## config.mk

```make
export PLATFORM = asap7
export DESIGN_NAME = alu_mul_seq
export DESIGN_NICKNAME = d
export VERILOG_FILES = /design/src/rtl/alu_mul_seq.sv
export SDC_FILE = /design/constraint.sdc
export NUM_CORES = 1
export LEC_CHECK = 0
export BUFFER_PORTS_ARGS = -buffer_cell BUFx4_ASAP7_75t_R
export CORE_MARGIN = 0.75
export CORE_UTILIZATION = 35
export CORNER = TC
export DETAILED_ROUTE_END_ITERATION = 10
export MAX_ROUTING_LAYER = M5
export PLACE_DENSITY = 0.68
export SYNTH_ARGS = -nofsm -noshare
export SYNTH_HDL_FRONTEND = slang
export SYNTH_SLANG_ARGS = --single-unit
export TNS_END_PERCENT = 50
```

## constraint.sdc

```tcl
# times in ps, capacitances in fF
create_clock -name clk -period 260 [get_ports clk]
set_input_delay 26 -clock clk [delete_from_list [all_inputs] [get_ports clk]]
set_output_delay 26 -clock clk [all_outputs]
set_load 1 [all_outputs]
```

## src/rtl/alu_mul_seq.sv

```systemverilog
// Multi-cycle shift-add multiplier that borrows the shared datapath ALU to form {hi, lo}.
// Define MUL_SIGNED_EN to add the ABS/NEG states for signed (MULT) operation.
module alu_mul_seq #(
    parameter int         WIDTH   = 32,
    parameter logic [2:0] ALU_ADD = 3'b010,
    parameter logic [2:0] ALU_SUB = 3'b110
) (
    input  logic             clk,
    input  logic             reset_n,
    input  logic             start,
    input  logic             is_signed,
    input  logic [WIDTH-1:0] op_a,
    input  logic [WIDTH-1:0] op_b,
    output logic             ready,
    output logic             busy,
    output logic             done,
    output logic [WIDTH-1:0] hi,
    output logic [WIDTH-1:0] lo,
    output logic             alu_req,
    output logic [WIDTH-1:0] alu_a,
    output logic [WIDTH-1:0] alu_b,
    output logic [2:0]       alu_control,
    input  logic [WIDTH-1:0] alu_out,
    input  logic             c_out
);

    localparam int            CW        = $clog2(WIDTH);
    localparam logic [CW-1:0] LAST_STEP = CW'(WIDTH - 1);

    localparam logic [2:0] S_IDLE   = 3'd0;
    localparam logic [2:0] S_RUN    = 3'd1;
    localparam logic [2:0] S_DONE   = 3'd2;
`ifdef MUL_SIGNED_EN
    localparam logic [2:0] S_ABS_A  = 3'd3;
    localparam logic [2:0] S_ABS_B  = 3'd4;
    localparam logic [2:0] S_NEG_LO = 3'd5;
    localparam logic [2:0] S_NEG_HI = 3'd6;
`endif

    logic [2:0]       state_q, state_d;
    logic [WIDTH-1:0] hi_q, hi_d;
    logic [WIDTH-1:0] lo_q, lo_d;
    logic [WIDTH-1:0] mcand_q, mcand_d;
    logic [CW-1:0]    count_q, count_d;
    logic             neg_q, neg_d;
    logic             carry_q, carry_d;
    logic             sgn_q, sgn_d;
    logic             signed_req_s;

`ifdef MUL_SIGNED_EN
    assign signed_req_s = is_signed;
`else
    logic unused_signed_s;
    assign signed_req_s    = 1'b0;
    assign unused_signed_s = ^{is_signed, neg_q, carry_q, sgn_q};
`endif

    // State and datapath registers with synchronous active-low reset
    always_ff @(posedge clk) begin
        if (!reset_n) begin
            state_q <= S_IDLE;
            hi_q    <= {WIDTH{1'b0}};
            lo_q    <= {WIDTH{1'b0}};
            mcand_q <= {WIDTH{1'b0}};
            count_q <= {CW{1'b0}};
            neg_q   <= 1'b0;
            carry_q <= 1'b0;
            sgn_q   <= 1'b0;
        end else begin
            state_q <= state_d;
            hi_q    <= hi_d;
            lo_q    <= lo_d;
            mcand_q <= mcand_d;
            count_q <= count_d;
            neg_q   <= neg_d;
            carry_q <= carry_d;
            sgn_q   <= sgn_d;
        end
    end

    // Next-state sequencing
    always_comb begin
        state_d = state_q;
        case (state_q)
            S_IDLE: begin
                if (start) begin
`ifdef MUL_SIGNED_EN
                    state_d = signed_req_s ? S_ABS_A : S_RUN;
`else
                    state_d = S_RUN;
`endif
                end else begin
                    state_d = S_IDLE;
                end
            end
            S_RUN: begin
                if (count_q == LAST_STEP) begin
`ifdef MUL_SIGNED_EN
                    state_d = sgn_q ? S_NEG_LO : S_DONE;
`else
                    state_d = S_DONE;
`endif
                end else begin
                    state_d = S_RUN;
                end
            end
            S_DONE:   state_d = S_IDLE;
`ifdef MUL_SIGNED_EN
            S_ABS_A:  state_d = S_ABS_B;
            S_ABS_B:  state_d = S_RUN;
            S_NEG_LO: state_d = S_NEG_HI;
            S_NEG_HI: state_d = S_DONE;
`endif
            default:  state_d = S_IDLE;
        endcase
    end

    // Datapath register updates; each state consumes the ALU result it requested
    always_comb begin
        hi_d    = hi_q;
        lo_d    = lo_q;
        mcand_d = mcand_q;
        count_d = count_q;
        neg_d   = neg_q;
        carry_d = carry_q;
        sgn_d   = sgn_q;
        case (state_q)
            S_IDLE: begin
                if (start) begin
                    mcand_d = op_a;
                    hi_d    = {WIDTH{1'b0}};
                    lo_d    = op_b;
                    count_d = {CW{1'b0}};
                    neg_d   = signed_req_s & (op_a[WIDTH-1] ^ op_b[WIDTH-1]);
                    sgn_d   = signed_req_s;
                end else begin
                    mcand_d = mcand_q;
                end
            end
            S_RUN: begin
                // Shift the 65-bit {carry, sum, lo} right by one
                hi_d    = {c_out, alu_out[WIDTH-1:1]};
                lo_d    = {alu_out[0], lo_q[WIDTH-1:1]};
                count_d = count_q + CW'(1);
            end
`ifdef MUL_SIGNED_EN
            S_ABS_A: begin
                if (mcand_q[WIDTH-1]) mcand_d = alu_out;
                else                  mcand_d = mcand_q;
            end
            S_ABS_B: begin
                if (lo_q[WIDTH-1]) lo_d = alu_out;
                else               lo_d = lo_q;
            end
            S_NEG_LO: begin
                if (neg_q) begin
                    lo_d    = alu_out;
                    carry_d = c_out;
                end else begin
                    lo_d    = lo_q;
                    carry_d = carry_q;
                end
            end
            S_NEG_HI: begin
                if (neg_q) hi_d = alu_out;
                else       hi_d = hi_q;
            end
`endif
            default: begin
                hi_d = hi_q;
            end
        endcase
    end

    // Status flags and ALU drive, decoded from registers only
    always_comb begin
        ready       = (state_q == S_IDLE);
        done        = (state_q == S_DONE);
        busy        = (state_q != S_IDLE) && (state_q != S_DONE);
        alu_req     = busy;
        alu_a       = {WIDTH{1'b0}};
        alu_b       = {WIDTH{1'b0}};
        alu_control = 3'b000;
        case (state_q)
            S_RUN: begin
                alu_a       = hi_q;
                alu_b       = lo_q[0] ? mcand_q : {WIDTH{1'b0}};
                alu_control = ALU_ADD;
            end
`ifdef MUL_SIGNED_EN
            S_ABS_A: begin
                alu_b       = mcand_q;
                alu_control = ALU_SUB;
            end
            S_ABS_B: begin
                alu_b       = lo_q;
                alu_control = ALU_SUB;
            end
            S_NEG_LO: begin
                alu_b       = lo_q;
                alu_control = ALU_SUB;
            end
            S_NEG_HI: begin
                alu_a       = ~hi_q;
                alu_b       = {{(WIDTH-1){1'b0}}, carry_q};
                alu_control = ALU_ADD;
            end
`endif
            default: begin
                alu_control = 3'b000;
            end
        endcase
    end

    assign hi = hi_q;
    assign lo = lo_q;

endmodule

```

Yosys cells after proc, flatten, opt, wreduce, memory -nomap -nowiden:

Index checks and enable logic that the tools add are counted.

* register bits: 104
* latch bits: 0
* RAM bits: 0
* ROM bits: 0
* input port bits: 101
* output and inout bits: 135
* word-level logic and storage cells: 30
* memories: 0

* $add $sub $neg: 1
* multiply operators: 0
* div/mod/pow operators: 0
* magnitude comparators: 0
* equality and inequality tests: 5
* shifts and indexed selects: 0
* mux-type cells: 13
* bitwise gates (word level): 0
* reductions and logical operators: 6

Operators by type and width (count)
* 32-bit two-way mux: 5
* 32-bit one-hot mux with 2 select lines: 2
* 5-bit one-hot mux with 2 select lines: 1
* 3-bit one-hot mux with 2 select lines: 1
* 5-bit by 1-bit adder with 5-bit output (second input constant): 1
* 5-bit equality test (second input constant): 1
* 5-bit two-way mux: 1
* 2-bit two-way mux: 2
* 2-bit AND reduction: 2
* 3-bit by 1-bit equality test with 1-bit output (second input constant): 1
* 3-bit by 2-bit equality test with 1-bit output (second input constant): 1
* 3-bit logical NOT: 1
* 3-bit by 2-bit != test with 1-bit output (second input constant): 1
* 3-bit nonzero test: 1
* 2-bit != test (second input constant): 1
* 2-bit nonzero test: 1
* 1-bit logical AND: 1
* 1-bit two-way mux: 1

Logic depth before layout (Yosys ltp):

Gate-level depths: netlist of run 1.

* word-level depth: 3
* mapped depth: 7
* gate-level depth less buffers: 5

Worst setup path after synthesis of run 1:

No wires, ideal clock.

* kind: flip-flop to output port
* from: reg state_q[0]
* to: out alu_b[10]
* arrival: 219.2 ps
* data required time: 234.0 ps
* setup slack: 14.8 ps
* cell stages (with the launch flop): 8
* path buffers: 2
* path through: DFFHQNx1 > INVx4 > NAND2x2 > INVx2 > BUFx6f > NAND2x2 > BUFx12f > NOR2x2

* cells in the longest elaborated chain, start to end: 2

Ends and longest elaborated chain
* start, declared: line 40 `logic [2:0] state_q, state_d;`
* start signal, assigned: line 70 `state_q <= state_d;`
* 3-bit by 1-bit equality test with 1-bit output: line 184 `case (state_q)`
* 32-bit two-way mux: line 184
* end, declared: line 21 `output logic [WIDTH-1:0] alu_b,`

Every way passes these cells.

Worst setup path in the final report of run 1:

* from: reg state_q[0]
* to: out alu_b[11]

Same word-level chain as after synthesis.

==> results of run 1 <==
[per-layer routing]
layer  part of all wire  GRT usage  vias to the layer above
M4                0.083     0.0297                      153
M3                 0.48      0.172                      390
M1                    -          -                     2480
M7                    0          -                        -
M6                    0          -                        0
M2                 0.37      0.178                     3165
M5                0.070     0.0397                        0
[power by group]
part	internal (mW)	switching, mW
sequential	0.504	0.0260
combinational	0.167	0.107
clock	0.193	0.173
total	0.864	0.306
[synthesized netlist by cell type (3+ instances only)]
cell        n
NOR2x1      4
BUFx2      33
OR3x1       3
BUFx6f      3
AND4x1      4
BUFx12f     7
AND3x1     36
AO21x1     32
BUFx3       9
OA21x2      3
AND2x2     39
NAND2x2     3
OA211x2    64
AO32x1     33
DFFHQNx1  103
NOR2x2     30
NAND2x1    64
INVx1      73
[path summary, 6_finish.rpt]
kind                                                 end  slack [ps]  cells after the start
worst max register to register        lo[6]$_SDFFE_PN0P_          -8                      7
worst min register to register       hi[20]$_SDFFE_PN0P_          65                      2
worst max-delay path                           alu_b[11]         -48                      8
worst min-delay path            mcand_q[27]$_SDFFE_PN0P_           9                      3
[registers in the layout, indices dropped and copies added, names as in the netlist]
name,flops
count_q,5
hi,32
lo,32
mcand_q,32
state_q,2
[cell usage in the layout, fill, tap and decap left out, types with 3 or more instances in the layout]
cell type	netlist	final
OA211x2	64	64
INVx1	73	73
AO21x1	32	32
OA21x2	3	3
BUFx24	0	3
AND4x1	4	4
BUFx2	33	92
NOR2x2	30	32
NAND2x1	64	64
NAND2x2	3	3
AO32x1	33	33
AND3x1	36	36
BUFx4	0	219
DFFHQNx1	103	103
OR3x1	3	3
BUFx3	9	15
BUFx12f	7	4
BUFx6f	3	32
AND2x2	39	38
[logic make-up after synthesis]
logic type | Yosys count | share of synthesized area
AO/OA/AOI/OAI | 135 | 0.205
XOR/XNOR | 1 | 0.00222
buffers and inverters | 128 | 0.124
flip-flops | 103 | 0.416
other | 1 | 0.000606
AND/OR/NAND/NOR | 185 | 0.253
[metrics by stage]
| step | cell area, um2 | setup TNS, ps | utilization | hold WS, ps | cells |
|---|---|---|---|---|---|
| global placement | 95.6 | 0 | 0.476 | 60.8 | 856 |
| finish | 109 | -2291 | 0.543 | 9.43 | 978 |
| CTS | 106 | -2331 | 0.529 | 0.0487 | 959 |
| detailed placement | 95.6 | 0 | 0.476 | 60.9 | 856 |
| floorplan | 72.3 | 0 | - | 36.4 | 554 |
| global route | 109 | -3231 | 0.543 | 4.17 | 978 |
[cell type report]
| cell class | count | area, um2 | area share |
|---|---|---|---|
| clock buffer | 13 | 2.35 | 0.0215 |
| clock inverter | 3 | 0.787 | 0.00722 |
| inverter | 75 | 3.35 | 0.0308 |
| multi-input combinational | 321 | 33.4 | 0.306 |
| sequential | 103 | 30.0 | 0.275 |
| tap | 104 | 3.03 | 0.0278 |
| tie | 2 | 0.0875 | 0.000802 |
| timing repair buffer | 357 | 36.0 | 0.330 |
[worst max-delay path: cells and delay by family (launching register included)]
kind | cells | cell delay [ps]
and+or+nand+nor | 3 | 45
DFF | 1 | 69
buffers and inverters | 5 | 96
[repair_timing]
item	in CTS	in global routing
setup buffers	4	6
setup endpoints to repair	68	93
pin swaps	2	15
hold endpoints to repair	59	10
hold buffers	82	10
cloned	1	3
gates resized for setup	47	29
==> impl_metrics.csv, run 1 <==
group,metric,value,unit
synth,synth_top_area_share,0.416,
power,leakagePower,114,nW
sta,drv_slew,0,
global_routing,grt_max_degree,65,
critical_path,crit_fanout,7,
synth,synthTopCellsByArea,"DFFHQNx1 (42%), OA211x2 (10%), NAND2x1 (7.8%)",
clocking,htreeDepth,3,
synth,netlist_area,72.2,um2
route,drc_errors,0,
critical_path,critPathSlowestCell,"DFFHQNx1",
finish,drive_gt1_frac,0.593,
flow_run,cap_viol_max_count,0,
sta,period_share,1.18,
sta,slew_headroom,0.714,
route,drtIter0Drc,131,
synth,synth_top_cell_by_area,"DFFHQNx1",
route,antenna_left,0,
route,firstDrtPassIters,3,
global_routing,grt-ovfl-total,0,
place,place.gp.congestion,0.601,
synth,syn_inst,553,
sta,clock.fmax,3250,MHz
critical_path,cp.arrival,282,ps
floorplan,die_y,15.9,um
floorplan,start_util,0.360,
route,wl_m2,664,um
sta,hold_viol_final,0,
route,wire_per_inst,1.85,um
critical_path,cp-end-kind,"output port",
route,wl_m3,867,um
synth,synth_warnings,1,
power,p_per_area,10700,mW/mm2
critical_path,criticalPathCategory,"flip-flop to output port",
sta,tightest_slew,91.5,ps
sta,rsz0062_at_grt,"true",
finish,layout.nets,970,
floorplan,rows,52,
floorplan,dieArea,252,um2
power,power,1.17,mW
place,io_buffers,232,
sta,fin_ws,-47.7,ps
outcome,status,"finished with violations",
place,place_ws,13.4,ps
outcome,violations,"negative setup slack",
synth,syn_avg_cell_area,0.131,um2
global_routing,grt_pass1_wl,2810,um
clocking,clock-sinks,103,
global_routing,grt.total_usage,0.111,
route,viasPerCell,6.33,
sta,setup-violations-final,85,
floorplan,ios,236,
clocking,clk_latency,68,ps
power,max-vdd-ir-drop,3210,uV
min_path,hold_class,"input port to flip-flop",
clocking,cts_tree,"done",
critical_path,worstPathCellList,"INVx4, NAND2x2, INVx3, NAND2x2, BUFx6f, BUFx6f, NOR2x2, BUFx6f",
sta,layout_min_cycle_time,308,ps
route,routed_wl,1810,um
clocking,clk_pin_slew,33,ps
sta,clock_skew,5.72,ps
finish,final.fill_count,937,
critical_path,required,234,ps
critical_path,cpPeakStageDelay,69,ps
critical_path,reg2reg_from,"state_q[1]$_SDFF_PN0_",
clocking,cts_buffer_depth,2,
critical_path,startpoint_type,"flip-flop",
finish,antennaDiodeCount,0,
synth,yosysSeqAreaShare,0.416,
synth,synthArstFlopShare,0,
synth,ys_types,28,
clocking,cts_made_buffers,9,
floorplan,coreArea,201,um2
route,vias,6188,
synth,synthFlopType,"DFFHQNx1",
critical_path,path_common_cell,"BUFx6f",
clocking,cts_root_buffer,"BUFx4",
finish,syn2layout_area_growth,50.9,%
synth,ys_ff_latch,103,
min_path,hp-start,"op_a[27]",
route,wl_m4,151,um
place,dp_hpwl,1270,um
critical_path,cp-startpoint,"state_q[0]$_SDFF_PN0_",
floorplan,fp.dieW,15.9,um
global_routing,grt_pass1_vias,6078,
Power figures use the tool's default switching activity.
==> run 2, diff against run 1 <==
- CORE_ASPECT_RATIO: unset -> 1.5
==> run 2 against run 1 <==
Total power decreased by 8.4%. Core utilization shrank 0.86 points. The run still ends with negative setup slack unresolved. Critical endpoint is now alu_a[10]. Critical path depth shrank 4. Clock skew fell by 1.1 ps.
==> impl_metrics.csv, run 2 (synthesis results as in run 1) <==
group,metric,value,unit
outcome,status,"finished with violations",
outcome,violations,"negative setup slack",
route,drtIter0Drc,116,
sta,rsz0062_at_grt,"true",
finish,final_cell_mix,"BUFx4 (210), DFFHQNx1 (103), BUFx2 (86), INVx1 (73)",
route,routed_wl,1830,um
finish,antennaDiodeCount,0,
place,place_area,96.3,um2
critical_path,cp.arrival,278,ps
sta,layout_min_cycle_time,304,ps
min_path,hold_class,"input port to flip-flop",
finish,fin_area,108,um2
critical_path,ff2ff_setup_slack,3,ps
floorplan,fp.dieW,13.2,um
floorplan,coreArea,202,um2
place,io_buffers,232,
clocking,clk_latency,68,ps
finish,syn2layout_area_growth,49.7,%
place,dp_hpwl,1280,um
place,dp.cells,879,
finish,final_common_cell,"BUFx4",
critical_path,crit_fanout,42,
floorplan,die_y,19.1,um
clocking,cts_root_buffer,"BUFx4",
flow_run,cap_viol_max_count,0,
sta,tightest_slew,98.2,ps
sta,hold_slack,4.02,ps
place,place.gp.congestion,0.572,
power,max-vdd-ir-drop,3630,uV
finish,multi_input_comb_area,33.3,um2
floorplan,dieArea,253,um2
finish,drive_gt1_frac,0.587,
critical_path,reg2reg_from,"state_q[1]$_SDFF_PN0_",
power,p_per_area,9920,mW/mm2
critical_path,criticalPathCategory,"flip-flop to output port",
route,drc_errors,0,
critical_path,required,234,ps
route,wire_per_inst,1.85,um
critical_path,path_common_cell,"BUFx4",
critical_path,startpoint_type,"flip-flop",
route,top_layer,"M5",
critical_path,worstPathCellList,"INVx4, BUFx4, AND3x1, BUFx4",
finish,layout.nets,960,
min_path,hp-start,"alu_out[0]",
clocking,cts_buffer_depth,2,
clocking,cts_made_buffers,9,
finish,final.fill_count,957,
sta,clock.fmax,3290,MHz
finish,fin_util,0.534,
min_path,hold_end,"lo[31]$_SDFFE_PN0P_",
sta,clock_skew,4.63,ps
floorplan,ios,236,
route,wl_m2,641,um
clocking,clock-sinks,103,
clocking,clk_pin_slew,32,ps
critical_path,cp.depth,4,
critical_path,cp_top_family,"buffers and inverters",
route,wl_m3,925,um
power,leakagePower,113,nW
global_routing,grt.total_usage,0.116,
floorplan,rows,64,
sta,period_share,1.17,
critical_path,cp-end-kind,"output port",
route,firstDrtPassIters,4,
sta,setup-violations-final,68,
critical_path,cpPeakStageDelay,68,ps
sta,slew_headroom,0.693,
critical_path,critPathSlowestCell,"DFFHQNx1",
clocking,htreeDepth,3,
route,vias,6174,
route,viasPerCell,6.23,
sta,fin_ws,-44.3,ps
finish,regArea,30.0,um2
sta,hold_viol_final,0,
route,wl_m4,141,um
finish,fin_cells,991,
critical_path,path_buf_inv,3,
global_routing,grt-ovfl-total,0,
critical_path,timing.rr.end,"lo[11]$_SDFFE_PN0P_",
global_routing,grt_pass1_wl,2930,um
route,antenna_left,0,
min_path,hold_depth,4,
global_routing,grt_max_degree,44,
floorplan,start_util,0.357,
sta,drv_slew,0,
global_routing,grt_pass1_vias,6039,
clocking,cts_tree,"done",
critical_path,worst_r2r_path_depth,5,
==> run 2: cell type report <==
type / count / area share
Multi-Input combinational cell: 321 / 0.308
Inverter: 75 / 0.0310
Timing Repair Buffer: 347 / 0.332
Sequential cell: 103 / 0.278
Tap cell: 128 / 0.0345
Tie cell: 2 / 0.000809
Clock buffer: 10 / 0.0104
Clock inverter: 5 / 0.00566
==> run 2: report_power, final <==
group          switching, mW  internal, mW  leakage, nW  total [mW]
registers             0.0258         0.504         23.2       0.530
logic                  0.107         0.168         87.9       0.275
clock network          0.174        0.0939         2.20       0.268
==> run 2: worst max-delay path by stage <==
stage | end | startpoint | slack (ps)
2_1_floorplan | alu_b[10] | state_q[0]$_SDFF_PN0_ | 15
3_3_place_gp | lo[27]$_SDFFE_PN0P_ | state_q[1]$_SDFF_PN0_ | 6
3_5_place_dp | lo[27]$_SDFFE_PN0P_ | state_q[1]$_SDFF_PN0_ | 3
4_1_cts | alu_b[19] | state_q[0]$_SDFF_PN0_ | -49
5_1_grt | alu_b[30] | state_q[0]$_SDFF_PN0_ | -56
6_report | alu_a[10] | state_q[0]$_SDFF_PN0_ | -44
==> run 2: repair_timing <==
item / 4_1_cts / 5_1_grt
pin swaps: 1 / 1
setup buffers: 5 / 1
endpoints found under the hold margin: 58 / 2
cloned: 5 / 0
hold buffers: 84 / 2
setup endpoints to repair: 77 / 105
resized for setup: 70 / 20
==> run 2: tightest hold or removal path, cell delays in order <==
cell	delay, ps
BUFx4	22
OAI22x1	11
AO221x1	23
INVx1	7
==> run 2: metrics by stage <==
| stage | setup WS (ps) | power, mW | TNS [ps] |
|---|---|---|---|
| CTS | -49.5 | 1.08 | -2574 |
| global route | -56.4 | 1.11 | -3490 |
| global placement | 5.67 | 0.786 | 0 |
| finish | -44.3 | 1.07 | -2528 |
| detailed placement | 2.83 | 0.788 | 0 |
| floorplan | 14.8 | 0.700 | 0 |
==> run 2: per-layer routing <==
layer / global-route usage / vias to the layer above
M2: 0.181 / 3171
M6: - / 0
M7: - / -
M5: 0.0423 / 0
M1: - / 2459
M4: 0.0257 / 144
M3: 0.185 / 400
==> run 3, diff against run 2 <==
- clock period: 260 -> 360 ps (I/O delays scaled with it)
==> run 3 against run 2 <==
The flow still finishes with violations (negative setup slack). Combinational power down 34%. Critical endpoint is now alu_b[13]. Non-clock buffer count down 43. Count of clock-buffer cells in the layout grew 1. Sequential share of layout area up 1.6 points. Sequential power down 28%. Critical path depth rose by 2. Largest cell class is now multi-input gates. Sequential cell count is the same. Global-route usage fell by 0.79 points. Setup slack improved by 42 ps. Wire length is 6.1% lower. Clock power fell by 22%. First-iteration DRC count is 0.86% lower.
==> impl_metrics.csv, run 3 (synthesis results as in run 1) <==
group,metric,value,unit
power,max-vdd-ir-drop,2630,uV
floorplan,dieArea,253,um2
clocking,cts_buffer_depth,2,
route,firstDrtPassIters,4,
clocking,htreeDepth,3,
floorplan,rows,64,
floorplan,fp.dieW,13.2,um
finish,final.fill_count,994,
global_routing,grt_max_degree,71,
global_routing,grt-ovfl-total,0,
sta,slew_headroom,0.529,
place,place_ws,68.5,ps
critical_path,cp-end-kind,"output port",
clocking,cts_made_buffers,9,
finish,layout.nets,917,
route,wire_per_inst,1.81,um
global_routing,grt_pass1_wl,2720,um
sta,clock.fmax,2760,MHz
floorplan,coreArea,202,um2
place,io_buffers,232,
sta,setup-violations-final,1,
finish,syn2layout_area_growth,41.8,%
sta,period_share,1.01,
sta,hold_viol_final,0,
critical_path,crit_fanout,32,
clocking,clk_pin_slew,33,ps
finish,antennaDiodeCount,0,
power,p_per_area,7540,mW/mm2
outcome,status,"finished with violations",
finish,final_common_cell,"BUFx4",
critical_path,startpoint_type,"flip-flop",
power,leakagePower,100,nW
flow_run,cap_viol_max_count,0,
finish,final_cell_mix,"BUFx4 (241), DFFHQNx1 (101), INVx1 (73), NAND2x1 (64), OA211x2 (64)",
power,power,773,uW
floorplan,ios,236,
outcome,violations,"negative setup slack",
route,viasPerCell,6.18,
sta,drv_slew,0,
floorplan,die_y,19.1,um
min_path,hold_class,"input port to flip-flop",
global_routing,grt.total_usage,0.108,
route,drc_errors,0,
place,place.gp.congestion,0.559,
critical_path,criticalPathCategory,"flip-flop to output port",
place,place_area,95.3,um2
clocking,clk_latency,67,ps
sta,clock_skew,5.22,ps
global_routing,grt_pass1_vias,5641,
sta,hold_slack,10.3,ps
place,dp_hpwl,1250,um
route,routed_wl,1720,um
critical_path,cp.arrival,326,ps
clocking,cts_root_buffer,"BUFx4",
clocking,clock-sinks,103,
critical_path,required,324,ps
finish,fin_area,102,um2
sta,layout_min_cycle_time,362,ps
sta,tightest_slew,151,ps
clocking,cts_tree,"done",
sta,rsz0062_at_grt,"false",
route,drtIter0Drc,115,
sta,fin_ws,-1.88,ps
floorplan,start_util,0.357,
finish,drive_gt1_frac,0.566,
route,antenna_left,0,
route,vias,5869,
-- run 3: worst paths after layout --
check                                      startpoint                   to  slack, ps  cells past startpoint
worst min-delay path                      alu_out[21]  hi[20]$_SDFFE_PN0P_         10                      3
worst min register to register    hi[29]$_SDFFE_PN0P_  hi[29]$_SDFFE_PN0P_         66                      2
worst max-delay path            state_q[1]$_SDFF_PN0_            alu_b[13]         -2                      6
worst max register to register  state_q[0]$_SDFF_PN0_   lo[3]$_SDFFE_PN0P_         98                      6
-- run 3: routing by layer --
metal  vias to the layer above  GRT usage  wire (um)
M7                           -          -          0
M6                           0          -          0
M5                           0     0.0509        133
M4                         148     0.0180        110
M3                         379      0.167        847
M2                        2968      0.170        630
M1                        2374          -          -
-- run 3: critical path, cell delays in order (launching register included) --
cell      delay (ps)
DFFHQNx2          76
NAND2x2           22
INVx2             14
NAND2x2           12
BUFx10            34
NOR2x2            24
BUFx4             32
-- run 3: power by group --
part           switching, mW  internal (mW)  leakage, nW
Clock                  0.124         0.0854         2.52
Combinational         0.0726          0.108         74.2
Sequential            0.0184          0.364         23.3
Total                  0.215          0.557          100
-- run 3: what timing repair did --
action / in CTS / in global routing
setup buffers: 0 / 3
hold endpoints to repair: 30 / 28
gates resized for setup: 2 / 2
pin swaps: 0 / 0
endpoints found under the setup margin: 1 / 29
hold buffers: 30 / 28
-- run 3: through the flow --
step,setup TNS (ps),std cells,utilization
after global placement,0,872,0.471
after floorplan,0,554,-
after CTS,0,918,0.494
after global routing,0,949,0.506
final,-1.88,949,0.506
after detailed placement,0,872,0.471
-- run 3: layout make-up --
class                   count  area (um2)  share of cell area
inverters                  75        3.34              0.0326
flip-flops and latches    103        30.1               0.293
well taps                 128        3.73              0.0364
multi-input cells         321        33.2               0.324
tie cells                   2      0.0875            0.000854
clock inverters             5        1.17              0.0114
repair buffers            304        29.4               0.287
clock buffers              11        1.43              0.0139
